`config.mk`:
```
export PLATFORM = ihp-sg13g2
export DESIGN_NAME = instr_stream_packer
export DESIGN_NICKNAME = d
export VERILOG_FILES = /design/src/rtl/instr_stream_packer_pkg.sv /design/src/rtl/instr_stream_packer.sv
export SDC_FILE = /design/constraint.sdc
export NUM_CORES = 1
export LEC_CHECK = 0
export BUFFER_PORTS_ARGS = -buffer_cell sg13g2_buf_1
export CAP_MARGIN = 20
export CORE_MARGIN = 35
export CORE_UTILIZATION = 61
export CTS_CLUSTER_DIAMETER = 200
export DETAILED_ROUTE_END_ITERATION = 10
export GPL_ROUTABILITY_DRIVEN = 1
export PLACE_DENSITY_LB_ADDON = 0.08
export SLEW_MARGIN = 15
export SYNTH_ARGS = -nofsm -noshare
export SYNTH_HDL_FRONTEND = slang
export SYNTH_SLANG_ARGS = --single-unit
```
`constraint.sdc`:
```
create_clock -name clk -period 2.8 [get_ports clk]
set_input_delay 0.28 -clock clk [delete_from_list [all_inputs] [get_ports clk]]
set_output_delay 0.28 -clock clk [all_outputs]
set_load 0.005 [all_outputs]
```
`src/rtl/instr_stream_packer_pkg.sv`:
```
// Shared constants and state type for the instruction stream packer.
// Defaults mirror the wasm loader defines: 4-byte windows of 8-bit bytes.
package instr_stream_packer_pkg;

    localparam int DEF_WIN     = 4;
    localparam int DEF_LOG_WIN = 2;
    localparam int DEF_BYTE_W  = 8;
    localparam int DEF_CNT_W   = 10;

    typedef enum logic {
        FILL = 1'b0,
        HOLD = 1'b1
    } state_t;

endpackage

```
`src/rtl/instr_stream_packer.sv`:
```
// Packs a valid/ready byte stream into instruction memory write windows.
// One write per window; a closed window is held while the memory stalls.
module instr_stream_packer
    import instr_stream_packer_pkg::*;
#(
    parameter int WIN     = DEF_WIN,
    parameter int LOG_WIN = DEF_LOG_WIN,
    parameter int BYTE_W  = DEF_BYTE_W,
    parameter int CNT_W   = DEF_CNT_W
) (
    input  logic                  clk,
    input  logic                  rst,
    input  logic [BYTE_W-1:0]     s_data,
    input  logic                  s_valid,
    input  logic                  s_last,
    output logic                  s_ready,
    input  logic                  flush,
    input  logic                  wr_stall,
    output logic                  we,
    output logic [LOG_WIN-1:0]    write_pointer_shift_minusone,
    output logic [WIN*BYTE_W-1:0] wr_data,
    output logic                  load_done,
    output logic [CNT_W:0]        byte_count
);

    localparam int WW = WIN * BYTE_W;

    state_t             r_state;
    state_t             w_state_nx;
    logic [LOG_WIN-1:0] r_fill;
    logic [WW-1:0]      r_slots;
    logic [WW-1:0]      w_win;
    logic [LOG_WIN:0]   w_cnt;
    logic               w_acc;
    logic               w_full;
    logic               w_close;
    logic               w_release;
    logic               w_acc_last;

    logic               r_we;
    logic               r_ld;
    logic               r_hold_last;
    logic [LOG_WIN-1:0] r_shift;
    logic [WW-1:0]      r_data;
    logic [CNT_W:0]     r_bcnt;

    assign s_ready    = !rst && (r_state == FILL);
    assign w_acc      = s_valid && s_ready;
    assign w_acc_last = w_acc && s_last;
    assign w_cnt      = {1'b0, r_fill} + {{LOG_WIN{1'b0}}, w_acc};
    assign w_full     = (r_fill == LOG_WIN'(WIN - 1));

    // A flush that coincides with an accept still closes, byte included.
    assign w_close = (r_state == FILL)
                   && ((w_acc && (w_full || s_last))
                       || (flush && (w_cnt != '0)));

    // The held window goes out in the very cycle the stall drops.
    assign w_release = (r_state == HOLD) && !wr_stall;

    always_comb begin
        w_win = r_slots;
        if (w_acc)
            w_win[r_fill*BYTE_W +: BYTE_W] = s_data;
    end

    always_comb begin
        w_state_nx = r_state;
        unique case (r_state)
            FILL: if (w_close && wr_stall) w_state_nx = HOLD;
            HOLD: if (!wr_stall)           w_state_nx = FILL;
        endcase
    end

    always_ff @(posedge clk) begin
        if (rst) begin
            r_state <= FILL;
            r_fill  <= '0;
            r_slots <= '0;
        end else begin
            r_state <= w_state_nx;
            if (w_close) begin
                r_fill  <= '0;
                r_slots <= '0;
            end else if (w_acc) begin
                r_fill  <= r_fill + 1'b1;
                r_slots <= w_win;
            end
        end
    end

    always_ff @(posedge clk) begin
        if (rst) begin
            r_we        <= 1'b0;
            r_ld        <= 1'b0;
            r_hold_last <= 1'b0;
            r_shift     <= '0;
            r_data      <= '0;
            r_bcnt      <= '0;
        end else begin
            r_we <= w_close && !wr_stall;
            r_ld <= w_close && !wr_stall && w_acc_last;
            if (w_close) begin
                r_data      <= w_win;
                r_shift     <= LOG_WIN'(w_cnt - 1'b1);
                r_hold_last <= w_acc_last;
            end
            if (w_close && !wr_stall)
                r_bcnt <= r_bcnt + (CNT_W+1)'(w_cnt);
            else if (w_release)
                r_bcnt <= r_bcnt + (CNT_W+1)'(r_shift) + 1'b1;
        end
    end

    assign we                           = r_we || w_release;
    assign load_done                    = r_ld || (w_release && r_hold_last);
    assign write_pointer_shift_minusone = r_shift;
    assign wr_data                      = r_data;
    assign byte_count                   = r_bcnt;

endmodule

```
* Word level (Yosys, flattened, before mapping)
Index checks and enable logic that the tools add are counted.
** Operators by class
- Add/sub/neg operators :: 7
- Equality and inequality tests :: 1
- Shifts and indexed selects :: 2
- Muxes and demuxes :: 7
- Bitwise operators :: 1
- Reduce and logical (&&, ||, !) cells :: 20
** Operator list (number)
- $neg 5->34 :: 1
- $shift 8x34->32 const A :: 1
- $shiftx 8x34->32 :: 1
- $bwmux 32 :: 1
- $mux 32 :: 1
- $mux 11 :: 2
- $add 11x1->11 const B :: 1
- $add 11x2->11 :: 1
- $add 11x3->11 :: 1
- $logic_and 1x1->1 :: 11
- $logic_or 1x1->1 :: 4
- $add 2x1->3 :: 1
- $reduce_bool 3->1 :: 1
- $add 2x1->2 const B :: 1
- $eq 2x2->1 const B :: 1
- $logic_not 1->1 :: 2
- $mux 1 :: 2
- $pmux 1 s2 :: 1
- $reduce_bool 2->1 :: 1
- $reduce_or 2->1 :: 1
- $sub 2x1->2 const B :: 1
- $not 1->1 :: 1
** Storage, ports and cells
- Flip-flop bits (word level) :: 83
- Bits of input ports :: 14
- Output and inout bits :: 48
- Word-level logic and storage cells :: 47

* Longest topological paths before layout
- Depth in word-level cells :: 11
- Mapped depth :: 8
- Gate-level depth less buffers :: 6

* Worst setup path before layout
Ideal clock, no wire load.
- Path type :: input -> register
- From :: in rst
- To :: reg r_bcnt[9] (netlist: byte_count[9])
- Library setup time :: 0.126 ns
- Arrival time :: 1.174 ns
- Required time :: 2.674 ns
- Slack :: 1.499 ns
- Cell stages on the path :: 8
- Buffers on the path :: 2
- Path through :: buf_8 -> nand2b_2 -> a21o_1 -> nor3_2 -> a22oi_1 -> buf_4 -> or3_1 -> a21oi_1
** On the way
- Cells in the longest elaborated chain, start to end :: 10
- Elaborated cells between the ends (all ways) :: 13
- Classes of those cells :: 2 x add/sub; 1 x mux; 10 x reduce/logical
** Ends and longest elaborated chain
- start: declaration :: RTL line instr_stream_packer.sv:12 : input logic rst,
- parallel branches: the longest is 10 deep, another holds $add 11x3->11
- end signal: assignment :: RTL line instr_stream_packer.sv:109 : r_bcnt <= r_bcnt + (CNT_W+1)'(w_cnt);
- end signal: assignment :: RTL line instr_stream_packer.sv:111 : r_bcnt <= r_bcnt + (CNT_W+1)'(r_shift) + 1'b1;
- end: declaration :: RTL line instr_stream_packer.sv:45 : logic [CNT_W:0] r_bcnt;
Several ways; the timed one is not identified.
A chain may end at the register's enable or synchronous reset.

* Worst setup path in the final report
- From :: reg r_fill[1]
- To :: reg r_data[10] (netlist: wr_data[10])
** On the way
- Cells in the longest elaborated chain, start to end :: 5
- Elaborated cells between the ends (all ways) :: 13
- Classes of those cells :: 2 x add/sub; 1 x eq/ne; 2 x shift; 2 x mux; 6 x reduce/logical
** Ends and longest elaborated chain
- start: declaration :: RTL line instr_stream_packer.sv:30 : logic [LOG_WIN-1:0] r_fill;
- start signal: assignment :: RTL line instr_stream_packer.sv:86 : r_fill <= r_fill + 1'b1;
- parallel branches: the longest is 5 deep, another holds $neg 5->34
- end signal: assignment :: RTL line instr_stream_packer.sv:104 : r_data <= w_win;
- end: declaration :: RTL line instr_stream_packer.sv:44 : logic [WW-1:0] r_data;
Several ways; the timed one is not identified.

==> metrics <==
run status finished, violations left; violations in the final reports max-fanout violations; routed wire length between 10 and 15 mm; area of the placeable core 11,020 µm²; CTS tree done; arrival time worst endpoint 2.03 ns; number of max-cap violations 0; total half-perimeter wirelength after legalization and detailed placement about 11 mm; max-slew headroom at the worst pin 75.54%; Die Span X between 150 and 200 µm; Total Die Area 31,740 µm²; setup total negative slack 0 ns; post-route non-filler standard cell count 557; Syn Inst Count 379; layout cell share with drive strength beyond 1 between 5 and 6%; count of cells resized by post-cts repair 0; proportion of total power due to net switching 16.93%; Final Hold Viols 0; final critical delay including setup and external delays roughly 1.8 ns; warning count from the yosys run 1; FF/Latch Area 4066 µm²; number of post-CTS setup repair buffers 0; largest net degree at the start of global routing 17; power density normalized to cell area 309.0 nW/µm²; Fin Clk Skew 0.002796 ns; depth of the most critical reg-to-reg path 7; worst-case setup slack after placement 0.7855 ns; pins over their fanout limit 1; clock insertion delay at the later pin of the skew report 0.34 ns; register bit total from synthesis 83; largest fanout of any net on the critical path 8; part of the cycle the worst path needs 65.61%; Worst Path Class, Setup flop to flop; count of hold buffers inserted by post-cts repair 0; max frequency approximately 0.54 GHz; launch point of the critical path r_fill[1]; sort of element at the end of the critical path flop; via count of the first global-routing pass between 3,000 and 4,000; post-route DRC violation count 0; ANT cells 0; maximum root-to-sink buffer count 2; instance count after placement with tap cells included about 530; Syn-to-layout area delta 19.88%; footprint of the multi-input gates 2765 µm²; fraction of the mapped netlist area in compound gates 4.575%; routed len/inst 24.24 µm; overall overflow remaining after global route 0; Worst IR Drop VDD 0.006576 V; DRC violation total after the first TritonRoute iteration between 100 and 150; sequential-to-total area share from yosys stat between 50% and 60%; routed via count divided by cell count 5.289; Min Hold Slack between 0.1 and 0.15 ns; number of fill cells 452; main combinational cell family by area after synthesis simple AND/OR/NAND/NOR gates; count of nets left with antenna violations after detail routing 0; DRT Pass-1 Iters 4; fraction of power consumed by combinational cells 7.3%; initial core utilization between 60% and 70%; design internal power between 2 and 2.5 mW; final slew viol count 0; number of rows in the core area 27; critical path data required time 2.99 ns; net load switching power roughly 0.45 mW; count of nets after finishing 560; area of placed instances 8092 µm²; post-route cell area about 8600 µm²; Sinks on Clock Net 83; number of CTS-inserted buffers 17; Simple-Gate Fraction of Synth Area 23.75%; least setup slack across all paths after layout 0.9630 ns; post-synth design cell area 7136 µm²; fraction of synthesized cell area in xor and xnor cells around 1.0%; critical path capture point wr_data[10]; number of antenna violations at the first check in global routing 0; startpoint types flop; count of endpoints failing setup in the final report 0; tapcells inserted 0; average footprint of a synthesized cell 18.83 µm²; via total after detailed routing 2,946; type of the tightest min-delay check primary input to flop; endpoint of the lowest-slack register-to-register path wr_data[10]; minimum setup slack among reg-to-reg paths 0.96 ns; number of distinct standard cells referenced by the synthesized netlist 32; clk root buf buf_4; H-tree depth 4; sequential share of power 64.2%; Die H 178.2 µm; ports placed on the boundary 62; unrepaired setup endpoints after global routing false; Clk pwr share 28.5%; global-route usage over all layers 5.933%; Pleak 199.2 nW; multiplexer share of the synthesized area a little under a tenth; first-pass GRT wire length 20.89 mm; IO buf count 61; clock transition at the registers of the reported paths 0.04 ns; startpoint of the lowest-slack register-to-register path r_fill[1]; routability-driven placement congestion ratio 0.5062; Worst Max-Slew Pin Slew about 0.6 ns
[registers in the layout, indices dropped and copies added (netlist names)]
register,flops
r_we,1
r_fill,2
r_ld,1
byte_count,11
r_hold_last,1
r_state,1
r_slots,32
write_pointer_shift_minusone,2
wr_data,32
[worst max-delay path, cell delays in order, from the launching register on]
cell and delay (ns):
dfrbpq_1 0.29, nor2_1 0.08, a21o_1 0.17, nor3_1 0.49, buf_1 0.27, buf_1 0.19, nor2_1 0.07, nor3_1 0.13
[layout make-up]
class,count,area share (%)
flip-flops and latches,83,47.53
clock buffers,17,4.581
repair buffers,86,7.296
inverters,6,0.4030
tie cells,83,7.041
multi-input cells,269,32.32
clock inverters,13,0.8271
[placed cells by master, fill, tap and decap left out, drive strengths merged, types with 13 or more instances in the layout]
cell	Yosys	routed
a21oi	16	16
and2	32	32
buf	20	103
dfrbpq	83	83
inv	6	19
mux2	37	37
nor2	81	81
nor3	42	42
o21ai	13	13
tiehi	1	83
[cells by family (layout without fill, tap and decap cells)]
kind of cell | count (synthesis) | after routing
buffers and inverters | 26 | 122
AO/OA/AOI/OAI | 34 | 34
AND/OR/NAND/NOR | 193 | 193
flip-flops | 83 | 83
other | 1 | 83
XOR/XNOR | 5 | 5
multiplexers | 37 | 37
[routing by layer]
metal   global-route usage, %  up-vias  wire (µm)
Metal1                      -     1600          -
Metal2                  15.24     1290       7360
Metal3                  9.022       56       5802
Metal4                 0.1398        0        336
Metal5                      0        -          0
[per-stage QoR]
step                total power, mW  util [%]
detailed placement            1.909     73.42
global placement              1.901     73.42
floorplan                     1.845         -
global route                  2.739     77.61
CTS                           2.660     77.61
finish                        2.644     77.61
[synthesized netlist by cell type]
cell type | instances | share of area, %
buf_2 | 1 | 0.13
nand2_1 | 9 | 0.92
or2_1 | 2 | 0.25
inv_2 | 1 | 0.10
buf_1 | 8 | 0.81
o21ai_1 | 13 | 1.7
dfrbpq_1 | 83 | 57
buf_8 | 4 | 1.3
nand3_1 | 4 | 0.51
or3_1 | 9 | 1.6
nor2b_2 | 1 | 0.18
a21oi_1 | 15 | 1.9
nor3_2 | 2 | 0.46
inv_1 | 5 | 0.38
nor2_2 | 3 | 0.46
nor3_1 | 40 | 5.1
nand2_2 | 1 | 0.15
xnor2_1 | 5 | 1.0
and3_1 | 1 | 0.18
a21oi_2 | 1 | 0.20
nand2b_2 | 1 | 0.20
nand4_1 | 2 | 0.31
nor2_1 | 78 | 7.9
a22oi_1 | 3 | 0.46
and2_1 | 32 | 4.1
mux2_1 | 37 | 9.4
a21o_1 | 2 | 0.36
tiehi | 1 | 0.10
nor4_2 | 2 | 0.61
and4_1 | 1 | 0.20
nor2b_1 | 5 | 0.64
buf_4 | 7 | 1.4
[power groups by stage]
stage          combinational, mW  sequential [mW]  clock, mW
6_report                   0.194             1.70      0.752
3_5_place_dp               0.194             1.71          0
5_1_grt                    0.222             1.70      0.817
2_1_floorplan              0.136             1.71          0
4_1_cts                    0.196             1.70      0.767
3_3_place_gp               0.188             1.71          0
[worst min path at each step]
stage	from	endpoint	slack [ns]	depth (start not counted)
after floorplan	r_hold_last	r_hold_last	0.28	2
after global placement	wr_data[19]	wr_data[19]	0.30	2
after detailed placement	wr_data[9]	wr_data[9]	0.31	2
after CTS	wr_stall	r_we	0.12	2
after global routing	wr_stall	r_we	0.13	2
final	wr_stall	r_we	0.13	2
No activity file was read; power rests on OpenSTA's default activity.
